===== config.mk =====
export PLATFORM = asap7
export DESIGN_NAME = alu_pipe
export DESIGN_NICKNAME = d
export VERILOG_FILES = /design/src/rtl/alu_pkg.sv /design/src/rtl/alu_core.sv /design/src/rtl/alu_pipe.sv
export SDC_FILE = /design/constraint.sdc
export NUM_CORES = 1
export LEC_CHECK = 0
export ABC_AREA = 1
export BUFFER_PORTS_ARGS = -buffer_cell BUFx2_ASAP7_75t_R
export CORE_ASPECT_RATIO = 1.4
export CORE_MARGIN = 2.5
export CORE_UTILIZATION = 55
export CORNER = WC
export CTS_CLUSTER_DIAMETER = 30
export DETAILED_ROUTE_END_ITERATION = 10
export PLACE_DENSITY_LB_ADDON = 0.25
export SYNTH_ARGS = -nofsm -noshare
export SYNTH_HDL_FRONTEND = slang
export SYNTH_SLANG_ARGS = --single-unit

===== constraint.sdc =====
# times in ps, capacitances in fF
create_clock -name clk -period 995 [get_ports clk]
set_input_delay 298.5 -clock clk [delete_from_list [all_inputs] [get_ports clk]]
set_output_delay 298.5 -clock clk [all_outputs]
set_load 2 [all_outputs]

===== src/rtl/alu_pkg.sv =====
// Shared opcode encoding and width constants for the ALU pipeline.
package alu_pkg;

    localparam int ALU_OP_W  = 4;
    localparam int ALU_WIDTH = 32;

    typedef logic [ALU_OP_W-1:0] alu_op_t;

    localparam alu_op_t ALU_ADD  = 4'd0;
    localparam alu_op_t ALU_SUB  = 4'd1;
    localparam alu_op_t ALU_AND  = 4'd2;
    localparam alu_op_t ALU_OR   = 4'd3;
    localparam alu_op_t ALU_XOR  = 4'd4;
    localparam alu_op_t ALU_NOR  = 4'd5;
    localparam alu_op_t ALU_SLT  = 4'd6;
    localparam alu_op_t ALU_SLTU = 4'd7;
    localparam alu_op_t ALU_SLL  = 4'd8;
    localparam alu_op_t ALU_SRL  = 4'd9;
    localparam alu_op_t ALU_SRA  = 4'd10;

endpackage


===== src/rtl/alu_core.sv =====
// Combinational ALU datapath: add, subtract, compares, bitwise logic and shifts.
// Reserved opcodes (11-15) yield a zero result with no overflow.
module alu_core
    import alu_pkg::*;
#(
    parameter int WIDTH = ALU_WIDTH
) (
    input  logic [ALU_OP_W-1:0] i_op,
    input  logic [WIDTH-1:0]    i_a,
    input  logic [WIDTH-1:0]    i_b,
    output logic [WIDTH-1:0]    o_q,
    output logic                o_of
);

    localparam int SH_W = $clog2(WIDTH);

    logic [WIDTH-1:0] w_sum;
    logic             w_add_of;
    logic [WIDTH:0]   w_diff_c;
    logic [WIDTH-1:0] w_diff;
    logic             w_sub_of;
    logic             w_slt;
    logic             w_sltu;
    logic [SH_W-1:0]  w_shamt;

    assign w_sum    = i_a + i_b;
    assign w_add_of = (i_a[WIDTH-1] == i_b[WIDTH-1]) && (w_sum[WIDTH-1] != i_a[WIDTH-1]);

    // Subtract as A + ~B + 1; the top bit is the carry, i.e. "no borrow".
    assign w_diff_c = {1'b0, i_a} + {1'b0, ~i_b} + {{WIDTH{1'b0}}, 1'b1};
    assign w_diff   = w_diff_c[WIDTH-1:0];
    assign w_sub_of = (i_a[WIDTH-1] != i_b[WIDTH-1]) && (w_diff[WIDTH-1] != i_a[WIDTH-1]);
    assign w_slt    = w_diff[WIDTH-1] ^ w_sub_of;
    assign w_sltu   = ~w_diff_c[WIDTH];

    assign w_shamt  = i_b[SH_W-1:0];

    always_comb begin
        o_q  = '0;
        o_of = 1'b0;
        case (i_op)
            ALU_ADD:  begin o_q = w_sum;  o_of = w_add_of; end
            ALU_SUB:  begin o_q = w_diff; o_of = w_sub_of; end
            ALU_AND:  o_q = i_a & i_b;
            ALU_OR:   o_q = i_a | i_b;
            ALU_XOR:  o_q = i_a ^ i_b;
            ALU_NOR:  o_q = ~(i_a | i_b);
            ALU_SLT:  begin o_q = {{(WIDTH-1){1'b0}}, w_slt};  o_of = w_sub_of; end
            ALU_SLTU: begin o_q = {{(WIDTH-1){1'b0}}, w_sltu}; o_of = w_sub_of; end
            ALU_SLL:  o_q = i_a << w_shamt;
            ALU_SRL:  o_q = i_a >> w_shamt;
            ALU_SRA:  o_q = $signed(i_a) >>> w_shamt;
            default:  begin o_q = '0; o_of = 1'b0; end
        endcase
    end

endmodule


===== src/rtl/alu_pipe.sv =====
// Two-stage registered ALU with valid/ready handshake on both sides.
// Optional out_zero flag is enabled by defining ALU_PIPE_FLAGS_EN.
module alu_pipe
    import alu_pkg::*;
#(
    parameter int WIDTH = ALU_WIDTH
) (
    input  logic                clk,
    input  logic                rst,
    input  logic                in_valid,
    output logic                in_ready,
    input  logic [ALU_OP_W-1:0] in_op,
    input  logic [WIDTH-1:0]    in_a,
    input  logic [WIDTH-1:0]    in_b,
    output logic                out_valid,
    input  logic                out_ready,
    output logic [WIDTH-1:0]    out_q,
`ifdef ALU_PIPE_FLAGS_EN
    output logic                out_zero,
`endif
    output logic                out_of
);

    logic                r_s1_valid;
    logic [ALU_OP_W-1:0] r_s1_op;
    logic [WIDTH-1:0]    r_s1_a;
    logic [WIDTH-1:0]    r_s1_b;
    logic                r_s2_valid;
    logic [WIDTH-1:0]    r_s2_q;
    logic                r_s2_of;

    logic                w_advance;
    logic                w_in_fire;
    logic [WIDTH-1:0]    w_q;
    logic                w_of;

    assign w_advance = r_s1_valid && (!r_s2_valid || out_ready);
    // Held low during reset so nothing is offered as accepted while the pipe is cleared.
    assign in_ready  = !rst && (!r_s1_valid || w_advance);
    assign w_in_fire = in_valid && in_ready;

    alu_core #(.WIDTH(WIDTH)) u_core (
        .i_op (r_s1_op),
        .i_a  (r_s1_a),
        .i_b  (r_s1_b),
        .o_q  (w_q),
        .o_of (w_of)
    );

    always_ff @(posedge clk or posedge rst) begin
        if (rst) begin
            r_s1_valid <= 1'b0;
            r_s1_op    <= '0;
            r_s1_a     <= '0;
            r_s1_b     <= '0;
        end else if (w_in_fire) begin
            r_s1_valid <= 1'b1;
            r_s1_op    <= in_op;
            r_s1_a     <= in_a;
            r_s1_b     <= in_b;
        end else if (w_advance) begin
            r_s1_valid <= 1'b0;
        end
    end

    always_ff @(posedge clk or posedge rst) begin
        if (rst) begin
            r_s2_valid <= 1'b0;
            r_s2_q     <= '0;
            r_s2_of    <= 1'b0;
        end else if (w_advance) begin
            r_s2_valid <= 1'b1;
            r_s2_q     <= w_q;
            r_s2_of    <= w_of;
        end else if (out_ready) begin
            r_s2_valid <= 1'b0;
        end
    end

`ifdef ALU_PIPE_FLAGS_EN
    logic r_s2_zero;

    always_ff @(posedge clk or posedge rst) begin
        if (rst) begin
            r_s2_zero <= 1'b0;
        end else if (w_advance) begin
            r_s2_zero <= (w_q == '0);
        end
    end

    assign out_zero = r_s2_zero;
`endif

    assign out_valid = r_s2_valid;
    assign out_q     = r_s2_q;
    assign out_of    = r_s2_of;

endmodule


===== asap7_excerpts/config.mk =====
# From asap7/config.mk (excerpt)
# A value set with ?= is a default, which the design's own settings replace.
export DONT_USE_CELLS          = *x1p*_ASAP7* *xp*_ASAP7*
export DONT_USE_CELLS          += SDF* ICG*
export IO_PLACER_H             ?= M4
export IO_PLACER_V             ?= M5
export MIN_ROUTING_LAYER       ?= M2
export MIN_CLK_ROUTING_LAYER   ?= M4
export MAX_ROUTING_LAYER       ?= M7

===== asap7_excerpts/tech.lef =====
# From asap7/lef/asap7_tech_1x_201209.lef (excerpt)
LAYER M1
  TYPE ROUTING ;
  DIRECTION VERTICAL ;
  PITCH 0.036 ;
  WIDTH 0.018 ;
END M1
LAYER M2
  TYPE ROUTING ;
  DIRECTION HORIZONTAL ;
  WIDTH 0.018 ;
  PITCH 0.045 0.036 ;
END M2
LAYER M3
  TYPE ROUTING ;
  DIRECTION VERTICAL ;
  PITCH 0.036 ;
  WIDTH 0.018 ;
END M3
LAYER M4
  TYPE ROUTING ;
  DIRECTION HORIZONTAL ;
  PITCH 0.048 ;
  WIDTH 0.024 ;
END M4
LAYER M5
  TYPE ROUTING ;
  DIRECTION VERTICAL ;
  PITCH 0.048 ;
  WIDTH 0.024 ;
END M5
LAYER M6
  TYPE ROUTING ;
  DIRECTION HORIZONTAL ;
  PITCH 0.064 ;
  WIDTH 0.032 ;
END M6
LAYER M7
  TYPE ROUTING ;
  DIRECTION VERTICAL ;
  PITCH 0.064 ;
  WIDTH 0.032 ;
  TYPE ROUTING ;
  DIRECTION VERTICAL ;
END M7
# From asap7/lef/asap7sc7p5t_28_R_1x_220121a.lef (excerpt)
SITE asap7sc7p5t
  CLASS CORE ;
  SIZE 0.054 BY 0.270 ;
END asap7sc7p5t

===== asap7_excerpts/setRC.tcl =====
# From asap7/setRC.tcl (excerpt)
# kohm/um and fF/um, for estimates until the routed wires are extracted.
set_layer_rc -layer M2 -resistance 4.62311E-02 -capacitance 1.84542E-01
set_layer_rc -layer M3 -resistance 3.63251E-02 -capacitance 1.53955E-01
set_layer_rc -layer M4 -resistance 2.03083E-02 -capacitance 1.89434E-01
set_layer_rc -layer M5 -resistance 1.93005E-02 -capacitance 1.71593E-01
set_layer_rc -layer M6 -resistance 1.18619E-02 -capacitance 1.76146E-01
set_layer_rc -layer M7 -resistance 1.25311E-02 -capacitance 1.47030E-01
set_wire_rc -signal -resistance 3.23151E-02 -capacitance 1.73323E-01
set_wire_rc -clock -resistance 5.13971E-02 -capacitance 1.44549E-01

===== asap7_excerpts/cells.lib =====
/* Parts of the Liberty data used for synthesis and timing (excerpt, values as in the source). It
   holds, for a selection of cell families, the type with the most instances after synthesis of run
   1. Some cells of the worst setup path after synthesis of run 1 are included. Some of that path's
   arcs have their delay table, with only the index points near the path's slews and loads. The
   other tables are samples, cut to their first index points. Units and nominal conditions, the same
   in each file, are given once. Everything else is left out. */
/* asap7/lib/NLDM/asap7sc7p5t_AO_RVT_SS_nldm_211120.lib.gz */
library (asap7sc7p5t_AO_RVT_SS_nldm_211120) {
  delay_model : table_lookup;
  capacitive_load_unit (1,ff);
  leakage_power_unit : "1pW";
  time_unit : "1ps";
  voltage_unit : "1V";
  input_threshold_pct_fall : 50;
  input_threshold_pct_rise : 50;
  nom_temperature : 100;
  nom_voltage : 0.63;
  output_threshold_pct_fall : 50;
  output_threshold_pct_rise : 50;
  slew_lower_threshold_pct_fall : 10;
  slew_lower_threshold_pct_rise : 10;
  slew_upper_threshold_pct_fall : 90;
  slew_upper_threshold_pct_rise : 90;
  operating_conditions (PVT_0P63V_100C) {
    process : 1;
    temperature : 100;
    voltage : 0.63;
  }
  lu_table_template (delay_template_7x7_x1) {
    variable_1 : input_net_transition;
    variable_2 : total_output_net_capacitance;
  }
  power_lut_template (power_template_7x7_x1) {
    variable_1 : input_transition_time;
    variable_2 : total_output_net_capacitance;
  }
  cell (AO21x1_ASAP7_75t_R) {
    area : 0.08748;
    pin (Y) {
      direction : output;
      function : "(A1 * A2) + (B)";
      max_capacitance : 46.08;
      timing () {
        related_pin : "A1";
        timing_sense : positive_unate;
        timing_type : combinational;
        cell_fall (delay_template_7x7_x1) {
          index_1 ("20, 40, 80");
          index_2 ("0.72, 1.44, 2.88");
          values ( \
            "33.9511, 38.566, 46.5066", \
            "39.9389, 44.5827, 52.5318", \
            "48.8057, 53.6596, 61.813" \
          );
        }
      }
    }
    pin (A1) {
      direction : input;
      capacitance : 0.514506;
      rise_capacitance : 0.514506;
      fall_capacitance : 0.50706;
    }
    pin (A2) {
      direction : input;
      capacitance : 0.528252;
      rise_capacitance : 0.528014;
      fall_capacitance : 0.528252;
    }
    pin (B) {
      direction : input;
      capacitance : 0.529141;
      rise_capacitance : 0.525341;
      fall_capacitance : 0.529141;
    }
  }
  cell (AOI21x1_ASAP7_75t_R) {
    area : 0.11664;
    leakage_power () {
      value : 1808.77;
    }
    pin (Y) {
      direction : output;
      function : "(!A1 * !B) + (!A2 * !B)";
      max_capacitance : 23.04;
      internal_power () {
        related_pin : "B";
        when : "(!A1 * !A2)";
        rise_power (power_template_7x7_x1) {
          index_1 ("5, 10");
          index_2 ("0.36, 0.72, 1.44");
          values ( \
            "0.200652, 0.203109, 0.205499", \
            "0.197194, 0.198497, 0.201879" \
          );
        }
      }
    }
    pin (A1) {
      direction : input;
      capacitance : 1.02945;
      rise_capacitance : 1.02081;
      fall_capacitance : 1.02945;
    }
    pin (A2) {
      direction : input;
      capacitance : 0.885352;
      rise_capacitance : 0.885352;
      fall_capacitance : 0.883103;
    }
    pin (B) {
      direction : input;
      capacitance : 1.06635;
      rise_capacitance : 1.06635;
      fall_capacitance : 1.06424;
    }
  }
}
/* asap7/lib/NLDM/asap7sc7p5t_INVBUF_RVT_SS_nldm_220122.lib.gz */
library (asap7sc7p5t_INVBUF_RVT_SS_nldm_211120) {
  lu_table_template (delay_template_7x7_x1) {
    variable_1 : input_net_transition;
    variable_2 : total_output_net_capacitance;
  }
  cell (INVx1_ASAP7_75t_R) {
    area : 0.04374;
    leakage_power () {
      value : 707.158;
    }
    pin (Y) {
      direction : output;
      function : "!A";
      max_capacitance : 46.08;
      timing () {
        related_pin : "A";
        timing_sense : negative_unate;
        timing_type : combinational;
        cell_rise (delay_template_7x7_x1) {
          index_1 ("5, 10, 20");
          index_2 ("1.44, 2.88, 5.76");
          values ( \
            "14.6233, 23.8787, 42.3144", \
            "16.4251, 25.6911, 44.1006", \
            "20.0288, 29.3156, 47.7034" \
          );
        }
        cell_fall (delay_template_7x7_x1) {
          index_1 ("5, 10, 20, 40, 80");
          index_2 ("0.72, 1.44");
          values ( \
            "8.10077, 11.6397", \
            "10.0385, 13.475", \
            "13.3213, 17.2632", \
            "17.9629, 23.5335", \
            "24.2246, 32.2549" \
          );
        }
      }
    }
    pin (A) {
      direction : input;
      capacitance : 0.578766;
      rise_capacitance : 0.578766;
      fall_capacitance : 0.578112;
    }
  }
}
/* asap7/lib/NLDM/asap7sc7p5t_OA_RVT_SS_nldm_211120.lib.gz */
library (asap7sc7p5t_OA_RVT_SS_nldm_211120) {
  cell (OAI21x1_ASAP7_75t_R) {
    area : 0.11664;
    leakage_power () {
      value : 1909.21;
    }
    pin (Y) {
      direction : output;
      function : "(!A1 * !A2) + (!B)";
      max_capacitance : 46.08;
    }
    pin (A1) {
      direction : input;
      capacitance : 1.02824;
      rise_capacitance : 1.02824;
      fall_capacitance : 1.01848;
    }
    pin (A2) {
      direction : input;
      capacitance : 0.874367;
      rise_capacitance : 0.874367;
      fall_capacitance : 0.872499;
    }
    pin (B) {
      direction : input;
      capacitance : 1.16756;
      rise_capacitance : 1.16664;
      fall_capacitance : 1.16756;
    }
  }
}
/* asap7/lib/NLDM/asap7sc7p5t_SIMPLE_RVT_SS_nldm_211120.lib.gz */
library (asap7sc7p5t_SIMPLE_RVT_SS_nldm_211120) {
  lu_table_template (delay_template_7x7_x1) {
    variable_1 : input_net_transition;
    variable_2 : total_output_net_capacitance;
  }
  cell (NAND2x1_ASAP7_75t_R) {
    area : 0.08748;
    leakage_power () {
      value : 1019.9;
    }
    pin (Y) {
      direction : output;
      function : "(!A) + (!B)";
      max_capacitance : 46.08;
      timing () {
        related_pin : "B";
        timing_sense : negative_unate;
        timing_type : combinational;
        cell_rise (delay_template_7x7_x1) {
          index_1 ("10, 20");
          index_2 ("2.88, 5.76");
          values ( \
            "28.3629, 46.9443", \
            "31.8669, 50.5575" \
          );
        }
      }
    }
    pin (A) {
      direction : input;
      capacitance : 0.924899;
      rise_capacitance : 0.924899;
      fall_capacitance : 0.89242;
    }
    pin (B) {
      direction : input;
      capacitance : 0.924444;
      rise_capacitance : 0.924352;
      fall_capacitance : 0.924444;
    }
  }
  cell (NOR2x1_ASAP7_75t_R) {
    area : 0.08748;
    leakage_power () {
      value : 1352.53;
    }
    pin (Y) {
      direction : output;
      function : "(!A * !B)";
      max_capacitance : 46.08;
    }
    pin (A) {
      direction : input;
      capacitance : 0.940205;
      rise_capacitance : 0.913092;
      fall_capacitance : 0.940205;
    }
    pin (B) {
      direction : input;
      capacitance : 0.955654;
      rise_capacitance : 0.955654;
      fall_capacitance : 0.953931;
    }
  }
}

After elaboration in Yosys (flattened, before gate mapping)
Cells that the tools add are included.
{ "totals": {"register_bits": 103, "inputBits": 72, "out_inout_bits": 35, "wordCells": 54} }
{ "op_classes": {"n_addsub": 3, "n_eq_ne": 14, "shifts": 3, "mux": 6, "n_bitwise": 7, "n_reduce_logical": 14} }
{ "ops": {"columns": ["cell", "count"], "rows": [
  ["$pmux W32 S11", 1],
  ["$not A32 Y32", 2],
  ["$add A32 B32 Y33", 1],
  ["$add A33 B1 Y33 const B", 1],
  ["$add A32 B32 Y32", 1],
  ["$and A32 B32 Y32", 1],
  ["$or A32 B32 Y32", 1],
  ["$shl A32 B5 Y32", 1],
  ["$shr A32 B5 Y32", 1],
  ["$sshr A32 B5 Y32", 1],
  ["$xor A32 B32 Y32", 1],
  ["$eq A4 B3 Y1 const B", 4],
  ["$eq A4 B4 Y1 const B", 3],
  ["$eq A4 B2 Y1 const B", 2],
  ["$logic_and A1 B1 Y1", 5],
  ["$eq A4 B1 Y1 const B", 1],
  ["$logic_not A4 Y1", 1],
  ["$mux W1", 4],
  ["$reduce_bool A2 Y1", 2],
  ["$logic_not A1 Y1", 3],
  ["$ne A1 B1 Y1", 3],
  ["$reduce_or A3 Y1", 1],
  ["$logic_or A1 B1 Y1", 2],
  ["$pmux W1 S2", 1],
  ["other kinds (3)", 3]
]} }

Longest topological paths before layout
Gate-level depths: netlist of run 1.
{ "depth": {"word_depth": 7, "ltp_mapped": 14} }

Hierarchy
Synthesis of run 1 repeated with hierarchy kept, for this count alone.
{ "unflattened": {"hier_cells": 2464, "area_unflattened_um2": 271.217} }
{ "by_module_without_submodules": {"columns": ["mod", "n_inst", "cells_per_inst", "area_per_inst_um2", "seq_area_each_um2"], "rows": [
  ["alu_core", 1, 1939, 192.325, 0.000],
  ["alu_pipe", 1, 525, 78.892, 39.045]
]} }

Worst setup path after synthesis of run 1
OpenSTA, ideal clock, no wires.
{ "synth_path": {"path_type": "input to output", "start": "input port out_ready", "end": "output port in_ready", "t_arrival_ps": 421.2, "t_required_ps": 696.5, "setup_slack_ps": 275.3, "stages": 5, "cell_sequence": "INVx1 > NAND2x1 > INVx1 > AO21x1 > INVx1"} }
{ "synth_via": {"elab_chain_cells": 4} }
{ "synth_lines": {"columns": ["element", "line", "rtl"], "rows": [
  ["start, declared", "alu_pipe.sv:16", "input logic out_ready,"],
  ["$logic_or A1 B1 Y1", "alu_pipe.sv:37", "assign w_advance = r_s1_valid && (!r_s2_valid || out_ready);"],
  ["$logic_and A1 B1 Y1", "alu_pipe.sv:37", null],
  ["$logic_or A1 B1 Y1", "alu_pipe.sv:39", "assign in_ready = !rst && (!r_s1_valid || w_advance);"],
  ["$logic_and A1 B1 Y1", "alu_pipe.sv:39", null],
  ["end, declared", "alu_pipe.sv:11", "output logic in_ready,"]
]} }
No other way between the ends.

Worst setup path after layout of run 1
Same ends and word-level chain as after synthesis.

Cells and area after synthesis of run 1, for the excerpt's cell types
{ "synth_cell_usage": {"columns": ["lib_cell", "count", "area_um2"], "rows": [
  ["NAND2x1", 351, 30.705],
  ["AOI21x1", 312, 36.392],
  ["NOR2x1", 311, 27.206],
  ["OAI21x1", 262, 30.560],
  ["INVx1", 255, 11.154],
  ["AO21x1", 169, 14.784],
  ["types not in the excerpt (36)", 662, 101.550],
  ["all cells", 2322, 252.351]
]} }

Slew, load and delay along the worst setup path after synthesis of run 1
OpenSTA, ideal clock, no wires.
{ "synth_path_start": {"path_type": "input to output", "input_arrival_ps": 298.5} }
{ "synth_arcs": {"columns": ["lib_cell", "arc", "edge_in_out", "input_transition_ps", "load_cap_fF", "cell_delay_ps", "out_arrival_ps"], "rows": [
  ["INVx1", "A to Y", "rise to fall", 0.0, 0.92, 7.2, 305.7],
  ["NAND2x1", "B to Y", "fall to rise", 11.2, 3.41, 32.2, 337.9],
  ["INVx1", "A to Y", "rise to fall", 59.6, 1.04, 24.0, 361.9],
  ["AO21x1", "A1 to Y", "fall to fall", 25.0, 0.58, 34.5, 396.5],
  ["INVx1", "A to Y", "fall to rise", 14.2, 2.49, 24.7, 421.2]
]} }
{ "synth_capture": {"t_arrival_ps": 421.2, "t_required_ps": 696.5, "setup_slack_ps": 275.3} }

==> results.md, run 1 <==
- CTS saw between 100 and 150 sinks.
- The detailed-router iteration count before antenna repair is 4.
- STA puts the critical path data arrival time at 477 ps.
- The total grt overflow is 0.
- Setup repair after global routing left no endpoint under its margin.
- The total number of H-tree levels is 3.
- The placed instances occupy a cell area of around 260 µm².
- The first global-routing pass estimated roughly 12,000 µm of wire.
- Once placement completed, the tool counted placed cells totaling 2,602.
- Derived from the worst setup path, the maximum achievable clock frequency is 1290 MHz.
- In this run the static leakage power is 2540 nW.
- The run finished with clean final reports.
- The time the worst path needs with I/O delays and setup is 776 ps.
- The buffer count from post-CTS setup fixing is 0.
- The startpoint identified for the worst hold timing path is r_s1_valid.
- The wire-length estimate of the detail-placed layout is just under 7000 µm.
- The post-detailed-route count of antenna-violating nets is 0.
- For this run, the leading register cell type out of synthesis is DFFASRHQNx1.
- Entering global routing, the biggest net connects 72 pins.
- VDD sags by at most 1130 µV.
- Summed over all failing endpoints, the final setup total negative slack is 0 ps.
- The initial utilization of the core area, before any placement, comes to between 50% and 60%.
- The final worst-path cycle share is 78.0%.
- The max-cap check violation count is 0.
- The number of pins with negative max-slew slack in the final report is 0.
- The final standard cell area without fillers is 263 µm².
- The worst register-to-register path has a setup slack of approximately 260 ps.
- The tightest hold path in the finished design has a slack of 76.7 ps.
- Setup violations remaining at the end of the flow were counted as 0.
- The count of instances resized after the clock tree is built is 0.
- The die boundary width is 23.1 µm.
- The synthesized netlist contains 42 unique library cells.
- The area inside the core boundary is roughly 450 µm².
- Power spread over the standard cell area amounts to between 3000 and 4000 mW/mm².
- The worst-margin pin slew is around 290 ps.
- The mean cell area of the mapped netlist is approximately 0.11 µm².
- Dividing the detail-routed wire length by the instance count gives 3.14 µm.
- After clock tree synthesis, the clock-pin slew on the worst setup and hold paths is roughly 35 ps.
- The most critical setup path has its startpoint at out_ready.
- The die height is 30.3 µm.
- The clock arrives with between 8 and 9 ps of skew.
- The final hold violation count is 0.
- The final weighted congestion of routability-driven global placement is ~0.7.
- The worst hold path belongs to the class flip-flop to flip-flop.
- Data on the critical path is required at its endpoint by roughly 700 ps.
- The number of buffers created by CTS is 9.
- The repair_antennas step left the layout with diodes totalling 0.
- The total number of nets in the final design is between 2,000 and 3,000.
- The die outline area is 701 µm².
- For this run, the number of standard cells in the final layout without fillers is 2,618.
- Using the TritonRoute via totals, the vias-per-cell ratio works out to 8.12.
- TritonCTS built the clock tree.
- The root buffer cell chosen for the clock tree is BUFx8.
- The critical path capture point type is an output port.
- During placement, the flow inserted port buffers numbering 106.
- In this run the worst path has a maximum fanout of 3.
- 107 I/O pins were placed.
- For this run, the number of Yosys warnings is 1.
- The share of synthesized registers carrying an async set or reset is 100%.
- The worst setup path is launched from an input port.
- Relative to the synthesized area, the layout overhead comes to 4.34%.
- Sequential elements use 15.5% of the synthesized area.
- The gate count after technology mapping is 2,322.
- After detailed routing, the total wire length is 8220 µm.
- For this design, the CTS-stage hold fixing added 0 buffers.
- The number of global-route vias before repair came to 19,100.
- After detailed routing, the number of remaining DRC violations is 0.
- The clock network latency to the later pin of the worst-skew pair is 91 ps.
- The post-synthesis cell area is 252 µm².
- The worst setup path is of the input port to output port kind.
- Of the cells placed in the final design, the portion with a size suffix greater than 1 is 18.0%.
- The routed layout has around 21,000 vias.
- The startpoint of the most critical register-to-register path is r_s1_op[3].
- The post-synthesis sequential element count is between 100 and 150.
- The largest buffer count on any clock path is 2.
- After the first detailed-routing iteration, the DRC count stood at 342.
- The remaining max-slew budget at the tightest pin is under 10%.
- The initialized floorplan defines 93 standard-cell rows.
- Global routing consumed, over all layers together, 13.8% of the routing resources.
[power breakdown]
| part | switching, W | total [W] | internal (W) |
|---|---|---|---|
| combinational | 0.000366 | 0.000566 | 0.000198 |
| sequential | 0.0000411 | 0.000155 | 0.000114 |
| clock | 0.0000457 | 0.0000760 | 0.0000302 |
[worst max-delay path: stages]
cell	delay (ps)
BUFx2	20
INVx1	12
NAND2x1	34
INVx1	26
AO21x1	36
INVx1	16
BUFx2	34
[state kept, by name, indices dropped and copies added, names as in the netlist]
name and count:
out_of 1, r_s1_b 32, r_s1_a 32, r_s1_valid 1, out_q 32, out_valid 1, r_s1_op 4
[cell usage in the layout (no fill, tap or decap), drive strengths merged, types with 5 or more instances in the layout]
master     count
AND2          96
AND3          22
AND4           7
AO21         169
AO22          10
AO221          5
AOI21        312
AOI211         9
AOI22         14
AOI221         5
BUF          141
CKINVDC        5
DFFASRHQN    103
INV          275
NAND2        368
NAND3         18
NOR2         324
NOR3          15
OA21          59
OAI21        262
OAI22          5
OR2           15
OR3           16
TIEHI        103
XNOR2         25
XOR2          36
[kinds of logic after synthesis]
family	share of synthesized area [%]
AOI/OAI and AO/OA	38.0
xor gates and xnor gates	3.88
adders and majority gates	0.370
buffers and inverters	9.90
DFF	15.5
other	0.0173
and+or+nand+nor	32.3
[Yosys cell counts (all sizes together) (18+ instances only)]
cell type	count	area share, %
NAND2	368	13
OAI21	262	12
AOI21	312	14
NOR2	324	12
AND3	22	0.76
XNOR2	25	1.6
OA21	59	2.4
DFFASRHQN	103	15
AO21	169	5.9
INV	273	4.9
XOR2	36	2.3
BUF	140	5.0
AND2	96	3.4
NAND3	18	1.1
[layer usage]
metal	routed length, µm	vias to the layer above	GRT usage (%)
M7	47	-	0.665
M6	5	8	0.0521
M5	822	10	8.52
M4	896	360	3.22
M3	4220	1648	30.0
M2	2230	11600	24.7
M1	-	7671	-
[metrics by stage]
step	util, %	total power [W]	setup WS (ps)
2_1_floorplan	-	0.000625	213
3_3_place_gp	57.4	0.000709	213
6_report	58.1	0.000797	219
3_5_place_dp	57.4	0.000715	220
4_1_cts	58.1	0.000789	219
5_1_grt	58.1	0.000821	208
[final timing paths]
path / endpoint / depth (start not counted)
max: in_ready / 7
max reg2reg: out_q[29] / 9
min reg2reg: out_valid / 1
max in group asynchronous: out_q[12] / 3
min in group asynchronous: out_valid / 2
min: out_valid / 1
[cell type report]
cell class	count	area, µm²
inverter	273	12.5
sequential	103	39.0
tie	103	4.51
clock buffer	9	1.57
timing repair buffer	132	10.0
clock inverter	7	2.00
tap	186	5.42
fill	2600	190
multi-input combinational	1805	188
Power figures use the tool's default switching activity.
==> run 2: changes to the inputs <==
==> constraint.sdc (replaced) <==
# times in ps, capacitances in fF
create_clock -name clk -period 668 [get_ports clk]
set_input_delay 200.4 -clock clk [delete_from_list [all_inputs] [get_ports clk]]
set_output_delay 200.4 -clock clk [all_outputs]
set_load 2 [all_outputs]
==> results.md, run 2 (synthesis gave the netlist of run 1 again) <==
- Run status: completed (unchanged).
- The total grt overflow is 0 (unchanged).
- The most common cell after layout, fill and taps aside is NAND2x1 (unchanged).
- The final worst-path cycle share is a little over nine tenths.
- The detailed-router iteration count before antenna repair is 4 (unchanged).
- The count of vias placed by the detailed router was 21,900 (was 21,300).
- Most frequent cells in the layout: NAND2x1, AOI21x1, NOR2x1 (unchanged).
- The final antenna diode count is 0 (unchanged).
- The die boundary width was 23.1 µm (unchanged).
- The clock network latency to the later pin of the worst-skew pair is 92 ps (was 91 ps).
- The critical path startpoint category is a flip-flop (was input port).
- The count of hold buffers inserted by post-cts repair is 0 (unchanged).
- The post-detailed-route count of antenna-violating nets came to 0 (unchanged).
- The number of design-rule violations left by the first detailed-router iteration was 341 (was 342).
- The number of pins with negative max-slew slack in the final report is 0 (unchanged).
- The first-pass GRT wire length came to 12,000 µm (was 11,700 µm).
- The row count is 93 (unchanged).
- The area of the multi-input gates came to 188 µm² (unchanged).
- The die height is 30.3 µm (unchanged).
- The time the worst path needs with I/O delays and setup is around 640 ps.
- The storage element area came to 39.0 µm² (unchanged).
- The max-cap check violation count is 0 (unchanged).
- The final wirelength is 8460 µm (was 8220 µm).
- Based on the critical path, the design can be clocked at up to around 1600 MHz.
- The post-route worst setup slack is 32.4 ps (was 219 ps).
- The number of sinks handled by clock tree synthesis is 103 (unchanged).
- The combined global-route utilization of all metal layers was 14.2% (was 13.8%).
- The type of the setup path with the least slack is flip-flop to flip-flop (was input port to output port).
- The effective utilization at floorplan is 55.7% (unchanged).
- The worst hold slack after final layout was 74.8 ps (was 76.7 ps).
- The TritonCTS clock tree is built (unchanged).
- The cell with the largest stage delay on the worst path is DFFASRHQNx1 (was AO21x1).
- The peak per-stage delay on the critical path is 149 ps (was 36 ps).
- Setup repair after global routing missed its margin: false (unchanged).
- The final weighted congestion of routability-driven global placement came to 0.692 (was 0.696).
- The total number of nets in the final design is 2,573 (was 2,501).
- The arrival time of the worst setup path is 718 ps (was 477 ps).
- The detailed placement HPWL was 7260 µm (was 6920 µm).
- The buffer count from post-CTS setup fixing is 0 (unchanged).
- The final hold violation count is 0 (unchanged).
- The post-route non-filler standard cell count is 2,690 (was 2,618).
- The number of remaining DRC errors is 0 (unchanged).
- The number of port buffers is 106 (unchanged).
- The final total negative setup slack was 0 ps (unchanged).
- The leakage power is 2640 nW (was 2540 nW).
- The largest fanout of any net on the critical path is 28 (was 3).
- The clock slew seen by the registers of the worst setup and hold paths was 38 ps (was 35 ps).
- The critical path capture point type is a flip-flop (was output port).
- The clock tree root driver cell is BUFx8 (unchanged).
- The share of final-layout standard cells stronger than drive strength 1 is 20.4% (was 18.0%).
- The worst-margin pin slew is 266 ps (was 293 ps).
- The number of global-route vias before repair is 19,400 (was 19,100).
- The required time of the worst setup path came to 750 ps (was 697 ps).
- The most repeated library cell on the critical path was NOR2x1 (was INVx1).
- The largest buffer count on any clock path is 2 (unchanged).
- The total I/O pin count came to 107 (unchanged).
- The placement-stage worst setup slack is 62.7 ps (was 220 ps).
- The power density over the cells came to 4470 mW/mm² (was 3030 mW/mm²).
- Series of cell instances along the critical path: INVx4 > NOR2x1 > NOR2x1 > NOR2x1 > NOR2x1 > NOR2x1 > OAI21x1 > AO21x1 > AND4x1 > AOI21x1 (was BUFx2 > INVx1 > NAND2x1 > INVx1 > AO21x1 > INVx1 > BUFx2).
- The via count normalized by instance count was 8.13 (was 8.12).
- The setup clock skew after layout is 8.37 ps (was 8.72 ps).
- The average wire length per cell after detail routing came to 3.15 µm (was 3.14 µm).
- The number of setup violations in the final report was 0 (unchanged).
- The count of instances resized after the clock tree is built came to 0 (unchanged).
- The number of buffers created by CTS is 9 (unchanged).
- The pin count of the biggest net entering global routing came to 53 (was 72).
- The area added between synthesis and finish was 6.62% (was 4.34%).
- The number of inserted filler cells in the final layout was 2,659 (was 2,600).
- The area inside the core boundary is 453 µm² (unchanged).
- The highest ir drop seen on vdd came to 1550 µV (was 1130 µV).
- The count of placed standard cells including taps is 2,674 (was 2,602).
- The die outline area is 701 µm² (unchanged).
- The remaining max-slew budget at the tightest pin is 16.9% (was 8.38%).
- The total number of H-tree levels is 3 (unchanged).
- The type of the worst min-delay path is flip-flop to flip-flop (unchanged).
==> run 2: path summary, 6_finish.rpt <==
| path | from | to | slack (ps) | depth (start not counted) |
|---|---|---|---|---|
| max in group asynchronous | rst | out_q[29] | 366 | 3 |
| worst min-delay path | r_s1_valid | out_valid | 75 | 1 |
| worst max register to register | r_s1_b[0] | out_q[8] | 32 | 10 |
| worst max-delay path | r_s1_b[0] | out_q[8] | 32 | 10 |
| min in group asynchronous | rst | r_s1_b[13] | 150 | 2 |
| worst min register to register | r_s1_valid | out_valid | 75 | 1 |
==> run 2: layout make-up <==
type / count / area share [%]
clock buffer: 9 / 0.585
inverter: 273 / 4.63
sequential: 103 / 14.5
clock inverter: 7 / 0.672
timing repair buffer: 204 / 5.94
multi-input combinational: 1805 / 70.0
tie: 103 / 1.67
tap: 186 / 2.02
==> run 2: worst max-delay path: cells and delay by family (launching register included) <==
kind | cells | cell delay [ps]
AOI/OAI and AO/OA | 3 | 107
and+or+nand+nor | 6 | 264
DFF | 1 | 149
buffers and inverters | 1 | 88
==> run 2: per-stage QoR <==
stage	area (µm²)	power [W]	util [%]
2_1_floorplan	257	0.000929	-
3_3_place_gp	266	0.00107	58.7
3_5_place_dp	266	0.00108	58.7
4_1_cts	269	0.00119	59.4
5_1_grt	269	0.00124	59.4
6_report	269	0.00120	59.4
==> run 2: report_power, final <==
| part | switching, W | internal, W |
|---|---|---|
| sequential | 0.0000472 | 0.000170 |
| clock | 0.0000674 | 0.0000452 |
| combinational | 0.000568 | 0.000304 |
| total | 0.000682 | 0.000518 |
==> run 2: per-layer routing <==
metal	GRT usage (%)	vias to the layer above	wire (µm)
M1	-	7815	-
M4	3.65	363	966
M6	0.165	10	19
M7	0.625	-	43
M5	8.46	17	797
M3	30.6	1757	4320
M2	25.6	11900	2320
==> run 3: changes to the inputs <==
--- a/config.mk
+++ b/config.mk
@@ -14,6 +14,8 @@
 export CTS_CLUSTER_DIAMETER = 30
 export DETAILED_ROUTE_END_ITERATION = 10
 export PLACE_DENSITY_LB_ADDON = 0.25
+export REMOVE_ABC_BUFFERS = 1
+export SETUP_SLACK_MARGIN = 40.0
 export SYNTH_ARGS = -nofsm -noshare
 export SYNTH_HDL_FRONTEND = slang
 export SYNTH_SLANG_ARGS = --single-unit
==> results.md, run 3 (synthesis gave the netlist of run 1 again) <==
- The max-cap check violation count came to 0 (unchanged).
- The highest ir drop seen on vdd was 1430 µV (was 1550 µV).
- The remaining max-slew budget at the tightest pin is 32.3% (was 16.9%).
- The number of pins with negative max-slew slack in the final report is 0 (unchanged).
- The final antenna diode count is 0 (unchanged).
- The final standard cell area without fillers is 268 µm² (was 269 µm²).
- The final wirelength is 7770 µm (was 8460 µm).
- The total grt overflow is 0 (unchanged).
- The count of vias placed by the detailed router was 21,300 (was 21,900).
- The power density over the cells is 4370 mW/mm² (was 4470 mW/mm²).
- The critical path capture point type is a flip-flop (unchanged).
- The largest buffer count on any clock path is 2 (unchanged).
- The pin count of the biggest net entering global routing was 69 (was 53).
- The count of hold buffers inserted by post-cts repair is 0 (unchanged).
- The effective utilization at floorplan is 55.7% (unchanged).
- The area inside the core boundary is 453 µm² (unchanged).
- The setup clock skew after layout is 8.85 ps (was 8.37 ps).
- The cell area reported after detailed placement was 265 µm² (was 266 µm²).
- The average wire length per cell after detail routing is 2.90 µm (was 3.15 µm).
- The combined global-route utilization of all metal layers was 13.0% (was 14.2%).
- The critical path startpoint category is a flip-flop (unchanged).
- The total number of nets in the final design is 2,566 (was 2,573).
- The number of remaining DRC errors was 0 (unchanged).
- The via count normalized by instance count is 7.93 (was 8.13).
- The arrival time of the worst setup path is 678 ps (was 718 ps).
- The post-route worst setup slack is 49.2 ps (was 32.4 ps).
- The type of the worst min-delay path is flip-flop to flip-flop (unchanged).
- The clock tree root driver cell is BUFx8 (unchanged).
- The die height is 30.3 µm (unchanged).
- The die outline area is 701 µm² (unchanged).
- The clock network latency to the later pin of the worst-skew pair is 92 ps (about the same).
- The row count is 93 (unchanged).
- The number of sinks handled by clock tree synthesis was 103 (unchanged).
- Run status: completed (unchanged).
- The number of port buffers was 106 (unchanged).
- The first-pass GRT wire length was 11,300 µm (was 12,000 µm).
- The worst-margin pin slew came to 217 ps (was 266 ps).
- The post-detailed-route count of antenna-violating nets is 0 (unchanged).
- The number of global-route vias before repair is 19,000 (was 19,400).
- The most common cell after layout, fill and taps aside is NAND2x1 (unchanged).
- The required time of the worst setup path was 727 ps (was 750 ps).
- Setup repair after global routing missed its margin: true (was false).
- The number of setup violations in the final report is 0 (unchanged).
- The detailed-router iteration count before antenna repair is 4 (unchanged).
- The share of final-layout standard cells stronger than drive strength 1 was 20.1% (was 20.4%).
- The total I/O pin count came to 107 (unchanged).
- The TritonCTS clock tree is built (unchanged).
- The fmax is 1620 MHz (was 1570 MHz).
- Most frequent cells in the layout: NAND2x1, AOI21x1, NOR2x1 (unchanged).
- The placement-stage worst setup slack was 70.6 ps (was 62.7 ps).
- The largest fanout of any net on the critical path is 43 (was 28).
- The total number of H-tree levels was 3 (unchanged).
- The area added between synthesis and finish was 6.32% (was 6.62%).
- The clock slew seen by the registers of the worst setup and hold paths is 35 ps (was 38 ps).
- The post-route core utilization came to 59.2% (was 59.4%).
- The type of the setup path with the least slack is flip-flop to flip-flop (unchanged).
- The time the worst path needs with I/O delays and setup is 619 ps (was 636 ps).
- The leakage power is 2640 nW (about the same).
- The number of buffers created by CTS came to 9 (unchanged).
- The worst hold slack after final layout is 80.2 ps (was 74.8 ps).
- The total power after layout was 0.00117 W (was 0.00120 W).
- The final hold violation count is 0 (unchanged).
- The die boundary width is 23.1 µm (unchanged).
- The number of design-rule violations left by the first detailed-router iteration is 445 (was 341).
- The final weighted congestion of routability-driven global placement is 0.659 (was 0.692).
- The detailed placement HPWL was 6560 µm (was 7260 µm).
- The final worst-path cycle share is 92.6% (was 95.2%).
- The number of inserted filler cells in the final layout is 2,645 (was 2,659).
run 3: where the power goes:
part	total, W	switching, W	internal (W)
logic	0.000855	0.000551	0.000302
registers	0.000218	0.0000483	0.000170
clock network	0.000100	0.0000582	0.0000419
run 3: cell type report:
cell class | count | area (µm²) | area share [%]
inverter | 273 | 12.4 | 4.64
tie | 103 | 4.51 | 1.68
multi-input combinational | 1805 | 188 | 70.2
sequential | 103 | 39.0 | 14.6
tap | 186 | 5.42 | 2.02
clock inverter | 6 | 1.25 | 0.467
timing repair buffer | 197 | 15.7 | 5.85
clock buffer | 10 | 1.65 | 0.614
run 3: critical path, cell delays in order, from the launching register on:
cell         delay (ps)
DFFASRHQNx1         131
BUFx10               69
NOR2x1               48
NOR2x1               46
NOR2x1               32
NOR2x1               36
NOR2x1               30
OAI21x1              31
AOI21x1              28
NOR2x1               20
NAND2x1              35
AOI21x1              23
AOI21x1              20
run 3: worst paths after layout:
check	from	endpoint	slack, ps	cells after the start
worst max register to register	r_s1_b[0]	out_q[24]	49	12
worst min-delay path	r_s1_valid	out_valid	80	1
worst min register to register	r_s1_valid	out_valid	80	1
min in group asynchronous	rst	r_s1_valid	142	2
worst max-delay path	r_s1_b[0]	out_q[24]	49	12
max in group asynchronous	rst	r_s1_a[23]	368	3
run 3: metrics by stage:
| step | std cells | setup TNS (ps) |
|---|---|---|
| 4_1_cts | 2682 | 0 |
| 3_5_place_dp | 2666 | 0 |
| 2_1_floorplan | 2284 | -33302 |
| 5_1_grt | 2683 | 0 |
| 3_3_place_gp | 2666 | 0 |
| 6_report | 2683 | 0 |
run 3: metal layers:
layer  part of all wire (%)  track usage, %  routed length (µm)  up-vias
M3                       49            27.0                3840     1727
M6                    0.026               0                   2        0
M7                        0               0                   0        -
M1                        -               -                   -     7801
M5                      8.0            6.94                 618        2
M4                       12            3.34                 915      260
M2                       31            26.2                2400    11500
run 3: repair_timing:
action,4_1_cts,5_1_grt
gates resized for setup,0,2
setup buffers,0,1
setup endpoints to repair,0,2
